<file path="config.mk">
export PLATFORM = asap7
export DESIGN_NAME = fp_to_int
export DESIGN_NICKNAME = d
export VERILOG_FILES = /design/src/rtl/fp_to_int.sv
export SDC_FILE = /design/constraint.sdc
export NUM_CORES = 1
export LEC_CHECK = 0
export BUFFER_PORTS_ARGS = -buffer_cell BUFx4_ASAP7_75t_R
export CAP_MARGIN = 20
export CORE_ASPECT_RATIO = 1.4
export CORE_UTILIZATION = 55
export CORNER = TC
export CTS_CLUSTER_SIZE = 10
export DETAILED_ROUTE_END_ITERATION = 16
export HOLD_SLACK_MARGIN = 10.0
export PLACE_DENSITY_LB_ADDON = 0.25
export SYNTH_ARGS = -nofsm -noshare
export SYNTH_HDL_FRONTEND = slang
export SYNTH_SLANG_ARGS = --single-unit
</file>
<file path="constraint.sdc">
# times in ps, capacitances in fF
create_clock -name Clk -period 662 [get_ports Clk]
set_input_delay 33.1 -clock Clk [delete_from_list [all_inputs] [get_ports Clk]]
set_output_delay 33.1 -clock Clk [all_outputs]
set_load 0.5 [all_outputs]
</file>
<file path="src/rtl/fp_to_int.sv">
// fp_to_int: 3-stage IEEE-754 single -> 32-bit fixed-point (Q FRAC_BITS) converter with rounding/saturation.
// Define FP_TO_INT_FLAGS_EN to add the Flags output {Invalid, Overflow, Inexact}.
module fp_to_int #(
  parameter int unsigned FRAC_BITS = 0
) (
  input  logic        Clk,
  input  logic        Reset,
  input  logic [31:0] Data_In,
  input  logic        Valid_In,
  output logic        Ready_Out,
  input  logic [1:0]  RMode,
  input  logic        Signed_Mode,
  output logic [31:0] Data_Out,
  output logic        Valid_Out,
  input  logic        Ready_In
`ifdef FP_TO_INT_FLAGS_EN
  ,
  output logic [2:0]  Flags
`endif
);

  localparam int unsigned W_DATA  = 32;
  localparam int unsigned W_MAG   = W_DATA + 1;
  localparam int unsigned W_MANT  = 24;
  localparam int unsigned W_EXT   = 64;
  localparam int unsigned W_AMT   = 5;
  localparam int unsigned W_K     = 11;
  localparam int unsigned MAX_RSH = 26;
  localparam int unsigned MAX_LSH = 8;
  localparam int unsigned EXP_OFS = 150;

  localparam logic [W_DATA-1:0] SMAX    = 32'h7FFF_FFFF;
  localparam logic [W_DATA-1:0] SMIN    = 32'h8000_0000;
  localparam logic [W_DATA-1:0] UMAX    = 32'hFFFF_FFFF;
  localparam logic [W_MAG-1:0]  POS_LIM = 33'h0_7FFF_FFFF;
  localparam logic [W_MAG-1:0]  NEG_LIM = 33'h0_8000_0000;

  // Whole pipeline advances unless a result is being held at the output
  logic advance_c;
  assign advance_c = ~(Valid_Out & ~Ready_In);
  assign Ready_Out = advance_c;

  // ---------------- S1: unpack / classify / shift plan ----------------
  logic [7:0]             exp_c;
  logic [22:0]            frac_c;
  logic signed [W_K-1:0]  k_c;
  logic signed [W_K-1:0]  nk_c;
  logic                   s1_sign_d, s1_nan_d, s1_inf_d, s1_huge_d, s1_left_d;
  logic [W_AMT-1:0]       s1_amt_d;
  logic [W_MANT-1:0]      s1_mant_d;

  logic                   s1_valid_q, s1_sign_q, s1_nan_q, s1_inf_q, s1_huge_q, s1_left_q;
  logic [W_AMT-1:0]       s1_amt_q;
  logic [W_MANT-1:0]      s1_mant_q;
  logic [1:0]             s1_rmode_q;
  logic                   s1_signed_q;

  always_comb begin
    exp_c     = Data_In[30:23];
    frac_c    = Data_In[22:0];
    // value = mant24 * 2^k; k > 8 can never fit in 32 integer bits
    k_c       = $signed({3'b000, exp_c}) - $signed(W_K'(EXP_OFS)) + $signed(W_K'(FRAC_BITS));
    nk_c      = -k_c;
    s1_sign_d = Data_In[31];
    s1_nan_d  = (exp_c == 8'hFF) && (frac_c != '0);
    s1_inf_d  = (exp_c == 8'hFF) && (frac_c == '0);
    s1_huge_d = 1'b0;
    s1_left_d = 1'b0;
    s1_amt_d  = W_AMT'(MAX_RSH);
    s1_mant_d = {(exp_c != 8'h00), frac_c};
    if (exp_c != 8'h00) begin
      if (k_c > $signed(W_K'(MAX_LSH))) begin
        s1_huge_d = 1'b1;
        s1_left_d = 1'b1;
        s1_amt_d  = '0;
      end else if (k_c >= $signed(W_K'(0))) begin
        s1_left_d = 1'b1;
        s1_amt_d  = W_AMT'(k_c);
      end else if (nk_c < $signed(W_K'(MAX_RSH))) begin
        s1_amt_d  = W_AMT'(nk_c);
      end
    end
  end

  // ---------------- S2: align shift into 32.32 fixed point ----------------
  logic [W_EXT-1:0]  shifted_c;
  logic [W_DATA-1:0] s2_int_d;
  logic              s2_g_d, s2_r_d, s2_s_d;

  logic              s2_valid_q, s2_sign_q, s2_nan_q, s2_inf_q, s2_huge_q;
  logic [W_DATA-1:0] s2_int_q;
  logic              s2_g_q, s2_r_q, s2_s_q;
  logic [1:0]        s2_rmode_q;
  logic              s2_signed_q;

  always_comb begin
    shifted_c = {8'h00, s1_mant_q, 32'h0000_0000};
    if (s1_left_q) begin
      shifted_c = shifted_c << s1_amt_q;
    end else begin
      shifted_c = shifted_c >> s1_amt_q;
    end
    s2_int_d = shifted_c[63:32];
    s2_g_d   = shifted_c[31];
    s2_r_d   = shifted_c[30];
    s2_s_d   = |shifted_c[29:0];
  end

  // ---------------- S3: round / saturate ----------------
  logic              inexact_c, inc_c, ovr_c;
  logic [W_MAG-1:0]  mag_c;
  logic [W_DATA-1:0] data_d;
  logic              valid_q;
  logic [W_DATA-1:0] data_q;

  always_comb begin
    inexact_c = s2_g_q | s2_r_q | s2_s_q;
    inc_c     = 1'b0;
    case (s2_rmode_q)
      2'b00:   inc_c = s2_g_q & (s2_r_q | s2_s_q | s2_int_q[0]);
      2'b01:   inc_c = s2_sign_q & inexact_c;
      2'b10:   inc_c = ~s2_sign_q & inexact_c;
      default: inc_c = 1'b0;
    endcase
    mag_c  = {1'b0, s2_int_q} + W_MAG'(inc_c);
    ovr_c  = s2_huge_q | s2_inf_q;
    data_d = '0;
    if (s2_nan_q) begin
      data_d = s2_signed_q ? SMAX : UMAX;
    end else if (s2_signed_q) begin
      if (s2_sign_q) begin
        data_d = (ovr_c || (mag_c > NEG_LIM)) ? SMIN : (32'd0 - mag_c[W_DATA-1:0]);
      end else begin
        data_d = (ovr_c || (mag_c > POS_LIM)) ? SMAX : mag_c[W_DATA-1:0];
      end
    end else if (!s2_sign_q) begin
      data_d = (ovr_c || mag_c[W_DATA]) ? UMAX : mag_c[W_DATA-1:0];
    end
  end

  // Pipeline registers; payloads load only with valid data
  always_ff @(posedge Clk or posedge Reset) begin
    if (Reset) begin
      s1_valid_q  <= 1'b0;
      s1_sign_q   <= 1'b0;
      s1_nan_q    <= 1'b0;
      s1_inf_q    <= 1'b0;
      s1_huge_q   <= 1'b0;
      s1_left_q   <= 1'b0;
      s1_amt_q    <= '0;
      s1_mant_q   <= '0;
      s1_rmode_q  <= '0;
      s1_signed_q <= 1'b0;
      s2_valid_q  <= 1'b0;
      s2_sign_q   <= 1'b0;
      s2_nan_q    <= 1'b0;
      s2_inf_q    <= 1'b0;
      s2_huge_q   <= 1'b0;
      s2_int_q    <= '0;
      s2_g_q      <= 1'b0;
      s2_r_q      <= 1'b0;
      s2_s_q      <= 1'b0;
      s2_rmode_q  <= '0;
      s2_signed_q <= 1'b0;
      valid_q     <= 1'b0;
      data_q      <= '0;
    end else if (advance_c) begin
      s1_valid_q <= Valid_In;
      s2_valid_q <= s1_valid_q;
      valid_q    <= s2_valid_q;
      if (Valid_In) begin
        s1_sign_q   <= s1_sign_d;
        s1_nan_q    <= s1_nan_d;
        s1_inf_q    <= s1_inf_d;
        s1_huge_q   <= s1_huge_d;
        s1_left_q   <= s1_left_d;
        s1_amt_q    <= s1_amt_d;
        s1_mant_q   <= s1_mant_d;
        s1_rmode_q  <= RMode;
        s1_signed_q <= Signed_Mode;
      end
      if (s1_valid_q) begin
        s2_sign_q   <= s1_sign_q;
        s2_nan_q    <= s1_nan_q;
        s2_inf_q    <= s1_inf_q;
        s2_huge_q   <= s1_huge_q;
        s2_int_q    <= s2_int_d;
        s2_g_q      <= s2_g_d;
        s2_r_q      <= s2_r_d;
        s2_s_q      <= s2_s_d;
        s2_rmode_q  <= s1_rmode_q;
        s2_signed_q <= s1_signed_q;
      end
      if (s2_valid_q) begin
        data_q <= data_d;
      end
    end
  end

  assign Valid_Out = valid_q;
  assign Data_Out  = data_q;

`ifdef FP_TO_INT_FLAGS_EN
  logic [2:0] flags_d;
  logic [2:0] flags_q;

  // {Invalid, Overflow, Inexact}, aligned with data_d
  always_comb begin
    flags_d = {2'b00, inexact_c};
    if (s2_nan_q) begin
      flags_d = 3'b100;
    end else if (s2_inf_q) begin
      flags_d = 3'b010;
    end else if (!s2_signed_q && s2_sign_q) begin
      flags_d[2] = s2_huge_q | (mag_c != '0);
    end else if (s2_signed_q && s2_sign_q) begin
      flags_d[1] = s2_huge_q | (mag_c > NEG_LIM);
    end else if (s2_signed_q) begin
      flags_d[1] = s2_huge_q | (mag_c > POS_LIM);
    end else begin
      flags_d[1] = s2_huge_q | mag_c[W_DATA];
    end
  end

  always_ff @(posedge Clk or posedge Reset) begin
    if (Reset) begin
      flags_q <= '0;
    end else if (advance_c && s2_valid_q) begin
      flags_q <= flags_d;
    end
  end

  assign Flags = flags_q;
`endif

endmodule
</file>
Word level (Yosys, flattened, before mapping)
Index checks and enable logic that the tools add are counted.
{"block": "totals", "out_inout_bits": 34, "ff_bits": 114, "inputBits": 39}
{"block": "op_classes", "mux": 19, "n_eq_ne": 3, "add_sub_neg": 4, "bitwise": 12, "n_lt_le_gt_ge": 5, "n_reduce_logical": 13, "shift": 2}
{"operator": "$mux 32", "n": 8}
{"operator": "$mux 64", "n": 1}
{"operator": "$shl 56x5->64", "n": 1}
{"operator": "$shr 56x5->64", "n": 1}
{"operator": "$add 32x1->33", "n": 1}
{"operator": "$gt 33x31->1 const B", "n": 1}
{"operator": "$gt 33x32->1 const B", "n": 1}
{"operator": "$sub 1x32->32 const A", "n": 1}
{"operator": "$reduce_or 30->1", "n": 1}
{"operator": "$logic_not 23->1", "n": 1}
{"operator": "$reduce_bool 23->1", "n": 1}
{"operator": "$mux 5", "n": 4}
{"operator": "$lt 11x6->1 const B", "n": 1}
{"operator": "$neg 9->11", "n": 1}
{"operator": "$ge 9x1->1 const B", "n": 1}
{"operator": "$gt 9x5->1 const B", "n": 1}
{"operator": "$sub 8x8->9 const B", "n": 1}
{"operator": "$eq 8x8->1 const B", "n": 1}
{"operator": "$reduce_bool 8->1", "n": 1}
{"operator": "$reduce_and 2->1", "n": 3}
{"operator": "$mux 1", "n": 5}
{"operator": "$or 1x1->1", "n": 5}
{"operator": "$and 1x1->1", "n": 4}
{"operator": "$logic_or 1x1->1", "n": 3}
{"operator": "other kinds (6)", "n": 9}

Longest topological paths before layout
Gate-level depths: netlist (run 1).
{"block": "depth", "depth_word": 11, "depth_mapped": 13, "ltp_nobuf": 9}

Least setup slack after synthesis (run 1)
Ideal clock, no wire load.
{"block": "synth_path", "path_kind": "flip-flop to flip-flop", "from": "register s2_int_q[14]", "to": "register data_q[17], in the netlist Data_Out[17]", "stages_incl_launch_ff": 12, "slack_ps": 160.2, "arrival_ps": 473.8, "path_cell_list": "DFFASRHQNx1 > OR4x1 > BUFx2 > OR4x1 > OR5x1 > OR3x1 > AO21x1 > OR5x1 > OA33x2 > BUFx6f > OR4x1 > AOI22x1"}
{"block": "synth_via", "elab_chain_len": 7, "word_cells_on_any_way": 14}
{"element": "start: declaration", "line_no": "91", "text": "logic [W_DATA-1:0] s2_int_q;"}
{"element": "start signal: assignment", "line_no": "187", "text": "s2_int_q <= s2_int_d;"}
{"element": "$add 32x1->33 (*)", "line_no": "125", "text": "mag_c = {1'b0, s2_int_q} + W_MAG'(inc_c);"}
{"element": "$gt 33x31->1 or $gt 33x32->1 (tied branches)", "line_no": "134, 132"}
{"element": "$logic_or 1x1->1 (on tied branches)", "line_no": "134, 132"}
{"element": "$mux 32 (on tied branches)", "line_no": "134, 132"}
{"element": "$mux 32", "line_no": "131", "text": "if (s2_sign_q) begin"}
{"element": "$mux 32 (*)", "line_no": "130", "text": "end else if (s2_signed_q) begin"}
{"element": "$mux 32 (*)", "line_no": "128", "text": "if (s2_nan_q) begin"}
{"element": "end signal: assignment", "line_no": "195", "text": "data_q <= data_d;"}
{"element": "end: declaration", "line_no": "114", "text": "logic [W_DATA-1:0] data_q;"}
Every way passes the cells marked *; elsewhere a longest branch is shown, timed or not.
A chain may end at the register's enable or synchronous reset.

Worst setup path in the final report (run 1)
{"block": "layout_path", "from": "register s2_rmode_q[1]", "to": "register data_q[7], in the netlist Data_Out[7]"}
{"block": "layout_via", "elab_chain_len": 9, "word_cells_on_any_way": 18}
{"element": "start: declaration", "line_no": "93", "text": "logic [1:0] s2_rmode_q;"}
{"element": "start signal: assignment", "line_no": "191", "text": "s2_rmode_q <= s1_rmode_q;"}
{"element": "$eq 2x2->1 (tied with other cells)", "line_no": "119", "text": "case (s2_rmode_q)"}
{"element": "$pmux 1 s3 (*)", "line_no": "119"}
{"element": "$add 32x1->33 (*)", "line_no": "125"}
{"element": "$gt 33x31->1 or $gt 33x32->1 (tied branches)", "line_no": "134, 132"}
{"element": "$logic_or 1x1->1 (on tied branches)", "line_no": "134, 132"}
{"element": "$mux 32 (on tied branches)", "line_no": "134, 132"}
{"element": "$mux 32", "line_no": "131"}
{"element": "$mux 32 (*)", "line_no": "130"}
{"element": "$mux 32 (*)", "line_no": "128"}
Marks and branches as above.

==> impl_metrics.env, run 1 <==
export IMPL_root_buffer="BUFx4"
export IMPL_via_per_inst=8.01
export IMPL_end_kind="flip-flop"
export IMPL_cts_tree="done"
export IMPL_synth_compound_area_share_pct=36.0
export IMPL_criticalPathCategory="flip-flop to flip-flop"
export IMPL_core_area_um2=296
export IMPL_drtAntennaViolNets=0
export IMPL_wl_m4_um=259
export IMPL_htree_levels=4
export IMPL_gp_congestion=0.687
export IMPL_finalSetupViolCount=0
export IMPL_vias=13655
export IMPL_avgSynthCellArea_um2=0.124
export IMPL_ir_worst_vdd_mv=2.49
export IMPL_rr_worst_depth=9
export IMPL_power_density_nw_per_um2=9140
export IMPL_synth_comb_area_leader="compound AO/OA/AOI/OAI gates"
export IMPL_fin_crit_ps=565
export IMPL_grt_pass1_wl_um=6140
export IMPL_finalSetupTns_ps=0
export IMPL_hold_viol=0
export IMPL_finalMaxSlewViolations=0
export IMPL_num_io_pins=73
export IMPL_ctsResizeCount=0
export IMPL_yosys_area_share_simple_pct=26.0
export IMPL_p_total_uw=1720
export IMPL_netlist_area_um2=166
export IMPL_wl_m2_um=1230
export IMPL_slew_headroom_pct=24.3
export IMPL_synthFlopType="DFFASRHQNx1"
export IMPL_postCtsSetupRepairBufs=0
export IMPL_clock_latency_ps=90
export IMPL_synth_xor_area_share_pct=4.27
export IMPL_synthToLayoutAreaGrowth_pct=13.3
export IMPL_dp_hpwl_um=3040
export IMPL_cp_start_kind="flip-flop"
export IMPL_drt_iter0_drc=420
export IMPL_p_leak_uw=0.136
export IMPL_wl_m3_um=2270
export IMPL_max_cap_violations=0
export IMPL_outcome="complete, no violations"
export IMPL_initial_core_util_pct=55.9
export IMPL_rsz0062_at_grt="false"
export IMPL_post_route_drc_count=0
export IMPL_routedWlPerCell_um=2.32
export IMPL_globalRouteOverflowTotal=0
export IMPL_required_ps=730
export IMPL_layout_nets=1580
export IMPL_die_area_um2=375
export IMPL_arrival_ps=632
export IMPL_ys_ff_latch=114
export IMPL_synth_fa_ha_area_share_pct=0
export IMPL_finClkSkew_ps=8.49
export IMPL_cts_buffers=17
export IMPL_async_flop_share_pct=100
export IMPL_die_h_um=22.5
export IMPL_path_max_fanout=21
export IMPL_tightestPinTransition_ps=242
export IMPL_ys_seq_area_share_pct=26.1
export IMPL_port_buffers=72
export IMPL_synth_cell_types=42
export IMPL_clock_fmax_mhz=1770
export IMPL_n_antenna_cell=0
export IMPL_yosys_warnings=1
export IMPL_wirelength_um=3960
export IMPL_hold_class="input port to async pin"
export IMPL_clkTransAtPathRegs_ps=15
export IMPL_first_pass_iters=4
export IMPL_hold_buffers=92
export IMPL_die_w_um=16.7
export IMPL_cts_sinks=114
export IMPL_placementRows=75
export IMPL_synthCells=1332
export IMPL_grt_max_degree=74
export IMPL_cts_path_max_buffers=2
export IMPL_min_period_over_period_pct=85.3
export IMPL_grt_usage_pct=12.6
export IMPL_grt_pass1_vias=12376
export IMPL_drive_above_1_share_pct=39.9
[cell usage after synthesis, types with 5 or more instances]
cell type / instances / area share (%)
INVx1: 95 / 2.5
AO221x1: 25 / 2.2
OA211x2: 99 / 7.0
OAI22x1: 19 / 1.7
BUFx2: 92 / 4.1
AO21x1: 108 / 5.7
NOR3x1: 9 / 0.87
AOI221x1: 6 / 0.74
AND2x2: 44 / 2.3
OA21x2: 115 / 7.1
NOR2x1: 59 / 3.1
AO22x1: 15 / 1.2
AO31x2: 6 / 0.85
OA22x2: 6 / 0.53
OR4x1: 31 / 1.9
AND4x1: 16 / 0.99
OR3x1: 77 / 4.1
OR2x2: 69 / 3.6
XOR2x2: 15 / 1.5
AND3x1: 38 / 2.0
AOI21x1: 25 / 1.8
OR5x1: 16 / 1.1
XNOR2x2: 28 / 2.7
AND5x1: 15 / 1.1
OA31x2: 8 / 1.1
AOI22x1: 13 / 1.1
NAND2x1: 81 / 4.3
OAI21x1: 34 / 2.4
BUFx6f: 5 / 0.44
AO32x1: 13 / 0.92
AOI211x1: 9 / 0.95
DFFASRHQNx1: 114 / 26
BUFx3: 10 / 0.53
[critical path, stage by stage, from the launching register on]
cell and delay (ps):
DFFASRHQNx1 73, AO22x1 39, AO221x1 81, OR5x1 69
XNOR2x2 42, OA21x2 35, AND5x1 56, AO32x1 67
AO221x1 47, OA211x2 27
[kinds of logic after synthesis]
group                     after synthesis
buffers and inverters                 203
and+or+nand+nor                       462
AOI/OAI and AO/OA                     508
xor gates and xnor gates               44
other                                   1
DFF                                   114
[cells in the final DEF (no fill, tap or decap), drive strengths merged]
cell | Yosys | routed
BUF | 107 | 206
OA21 | 115 | 115
DFFASRHQN | 114 | 114
TIEHI | 1 | 114
AO21 | 108 | 108
INV | 96 | 106
OA211 | 99 | 99
NAND2 | 81 | 81
OR3 | 77 | 77
OR2 | 69 | 69
NOR2 | 59 | 59
AND2 | 44 | 44
AND3 | 38 | 38
OAI21 | 34 | 34
OR4 | 32 | 32
XNOR2 | 29 | 29
AO221 | 25 | 25
AOI21 | 25 | 25
OAI22 | 19 | 19
AND4 | 18 | 18
OR5 | 16 | 16
AO22 | 15 | 15
AND5 | 15 | 15
XOR2 | 15 | 15
AOI22 | 13 | 13
AO32 | 13 | 13
NOR3 | 9 | 9
AOI211 | 9 | 9
OA31 | 8 | 8
AOI221 | 6 | 6
OA22 | 6 | 6
AO31 | 6 | 6
NAND3 | 4 | 4
AO211 | 3 | 3
OA222 | 3 | 3
OA33 | 1 | 1
[worst paths after layout]
kind	startpoint	to	slack [ps]
max reg2reg	s2_rmode_q[1]	Data_Out[7]	97
max	s2_rmode_q[1]	Data_Out[7]	97
min	Reset	s1_mant_q[7]	13
min in group Clk	Data_In[30]	s1_left_q	17
min reg2reg	s2_inf_q	s2_inf_q	57
max in group asynchronous	Reset	s2_int_q[22]	489
[per-stage QoR]
| step | hold WS (ps) | instance area [um^2] | setup WS (ps) | std cells | utilization (%) |
|---|---|---|---|---|---|
| finish | 12.9 | 188 | 97.3 | 1704 | 63.3 |
| floorplan | 39.0 | 170 | 160 | 1445 | - |
| global route | 13.3 | 188 | 84.5 | 1704 | 63.3 |
| global placement | 56.2 | 176 | 115 | 1580 | 59.3 |
| CTS | 13.0 | 188 | 105 | 1704 | 63.3 |
| detailed placement | 57.1 | 176 | 110 | 1580 | 59.3 |
[report_power, final]
group          switching, uW  internal, uW  leakage [uW]
registers                102           306        0.0205
logic                    548           524         0.108
clock network           96.1           138       0.00728
total                    746           969         0.136
[state kept, by name (all words and copies together), names as in the netlist, 2 cells and up]
| name | count |
|---|---|
| Data_Out | 32 |
| s1_amt_q | 5 |
| s1_mant_q | 24 |
| s1_rmode_q | 2 |
| s2_int_q | 32 |
| s2_rmode_q | 2 |
[area by class of cell]
class                      count  area [um^2]
clock buffer                  22         4.23
clock inverter                10        0.875
fill                        1636          109
inverter                      96         4.29
multi-input combinational   1014          110
sequential                   114         43.2
tap                          150         4.37
tie                          114         4.99
timing repair buffer         184         15.9
[routing by layer]
metal | share of wire, % | GRT usage (%) | up-vias
M3 | 57 | 30.2 | 795
M7 | 0.18 | 0.211 | -
M4 | 6.5 | 2.54 | 126
M1 | - | - | 5213
M2 | 31 | 22.6 | 7517
M6 | 0 | 0 | 2
M5 | 5.0 | 4.85 | 2
Note: power is estimated with default switching activity, not from simulation.
==> run 2, diff against run 1 <==
--- a/config.mk
+++ b/config.mk
@@ -8,7 +8,7 @@
 export BUFFER_PORTS_ARGS = -buffer_cell BUFx4_ASAP7_75t_R
 export CAP_MARGIN = 20
 export CORE_ASPECT_RATIO = 1.4
-export CORE_UTILIZATION = 55
+export CORE_UTILIZATION = 30
 export CORNER = TC
 export CTS_CLUSTER_SIZE = 10
 export DETAILED_ROUTE_END_ITERATION = 16
==> impl_metrics.env, run 2 (synthesis results as in run 1) <==
export IMPL_via_per_inst=7.73
export IMPL_final_cell_mix="115 x OA21x2, 114 x DFFASRHQNx1, 114 x TIEHIx1"
export IMPL_utilization_pct=35.1
export IMPL_clock_fmax_mhz=1730
export IMPL_crit_start="s2_int_q[2]"
export IMPL_post_route_drc_count=0
export IMPL_crit_chain="OR3x1 -> OR2x2 -> OR5x1 -> XNOR2x2 -> OA21x2 -> AND5x1 -> AO32x1 -> AO221x1 -> OA211x2"
export IMPL_criticalPathCategory="flip-flop to flip-flop"
export IMPL_drive_above_1_share_pct=39.2
export IMPL_wirelength_um=4370
export IMPL_ir_worst_vdd_mv=2.73
export IMPL_ctsResizeCount=0
export IMPL_max_cap_violations=0
export IMPL_clkTransAtPathRegs_ps=14
export IMPL_port_buffers=72
export IMPL_routedWlPerCell_um=2.51
export IMPL_worst_slack_ps=85.0
export IMPL_cts_buffers=17
export IMPL_final_common_cell="OA21x2"
export IMPL_grt_pass1_vias=12121
export IMPL_clock_latency_ps=87
export IMPL_die_area_um2=651
export IMPL_htree_levels=4
export IMPL_globalRouteOverflowTotal=0
export IMPL_arrival_ps=635
export IMPL_wl_m2_um=1640
export IMPL_fin_crit_ps=577
export IMPL_place_ws_ps=99.1
export IMPL_dp_hpwl_um=3380
export IMPL_p_leak_uw=0.138
export IMPL_placementRows=102
export IMPL_cp_buffers_inverters=0
export IMPL_n_antenna_cell=0
export IMPL_gp_congestion=0.595
export IMPL_hold_viol=0
export IMPL_cpLargestDelayFamily="simple AND/OR/NAND/NOR gates"
export IMPL_outcome="complete, no violations"
export IMPL_synthToLayoutAreaGrowth_pct=15.6
export IMPL_drtAntennaViolNets=0
export IMPL_cts_tree="done"
export IMPL_worstReg2RegStart="s2_int_q[2]"
export IMPL_finalMaxSlewViolations=0
export IMPL_grt_usage_pct=8.00
export IMPL_root_buffer="BUFx8"
export IMPL_core_area_um2=546
export IMPL_finClkSkew_ps=14.1
export IMPL_cts_path_max_buffers=2
export IMPL_wl_m3_um=2370
export IMPL_layout_nets=1560
export IMPL_wl_m4_um=220
export IMPL_grt_pass1_wl_um=6660
export IMPL_path_max_fanout=12
export IMPL_cp_slowest_cell="DFFASRHQNx1"
export IMPL_cp_start_kind="flip-flop"
export IMPL_power_density_nw_per_um2=9390
export IMPL_num_io_pins=73
export IMPL_grt_max_degree=75
export IMPL_initial_core_util_pct=30.3
export IMPL_required_ps=720
export IMPL_min_period_over_period_pct=87.2
export IMPL_slew_headroom_pct=35.9
export IMPL_tightestPinTransition_ps=205
export IMPL_drt_iter0_drc=360
export IMPL_finalSetupViolCount=0
export IMPL_slowest_delay_ps=87
export IMPL_vias=13433
export IMPL_hold_class="input port to flip-flop"
export IMPL_die_w_um=21.9
export IMPL_rsz0062_at_grt="false"
export IMPL_end_kind="flip-flop"
export IMPL_finalSetupTns_ps=0
export IMPL_min_delay_start="Data_In[28]"
export IMPL_cts_sinks=114
export IMPL_first_pass_iters=4
export IMPL_postCtsSetupRepairBufs=0
export IMPL_die_h_um=29.8
export IMPL_n_fill_cell=2622
[run 2: worst reg2reg max path: cells and delay by family, from the launching register on]
family | cells | stage delay (ps)
simple gates | 4 | 238
compound gates | 4 | 184
flops | 1 | 87
xor+xnor | 1 | 42
[run 2: routing by layer]
layer | vias to the layer above | track usage (%) | part of all wire [%]
M7 | - | 0 | 0
M6 | 0 | 0 | 0
M5 | 0 | 2.27 | 3.1
M4 | 81 | 1.78 | 5.0
M3 | 557 | 17.9 | 54
M2 | 7622 | 16.7 | 37
M1 | 5173 | - | -
[run 2: where the power goes]
| group | internal, uW | switching, uW |
|---|---|---|
| sequential | 306 | 102 |
| clock | 187 | 127 |
| combinational | 520 | 556 |
| total | 1010 | 784 |
[run 2: metrics by stage]
stage                     area [um^2]  hold WS, ps  total power, uW  instances
after floorplan                   170         39.0             1320       1445
after global placement            178         56.9             1470       1637
after detailed placement          178         57.3             1480       1637
after CTS                         190         10.1             1800       1724
after global routing              191         11.5             1870       1738
final                             191         13.0             1800       1738
[run 2: cell type report]
cell class	instances	area [um^2]	share of cell area, %
inverter	96	4.30	2.25
tie	114	4.99	2.61
clock inverter	15	2.96	1.55
timing repair buffer	164	14.9	7.81
tap	204	5.95	3.11
sequential	114	43.2	22.6
multi-input combinational	1014	110	57.3
clock buffer	17	5.31	2.77
[run 2: final timing paths]
path | end | slack (ps) | cells past startpoint
worst min-delay path | s1_nan_q | 13 | 4
worst min register to register | Data_Out[6] | 57 | 1
max in group asynchronous | s2_int_q[17] | 527 | 6
min in group asynchronous | s2_int_q[26] | 17 | 5
worst max register to register | Data_Out[18] | 85 | 9
worst max-delay path | Data_Out[18] | 85 | 9
[run 2: what timing repair did]
action                     in CTS  in global routing
setup endpoints to repair       0                  0
hold buffers                   55                 12
hold endpoints to repair       32                 36
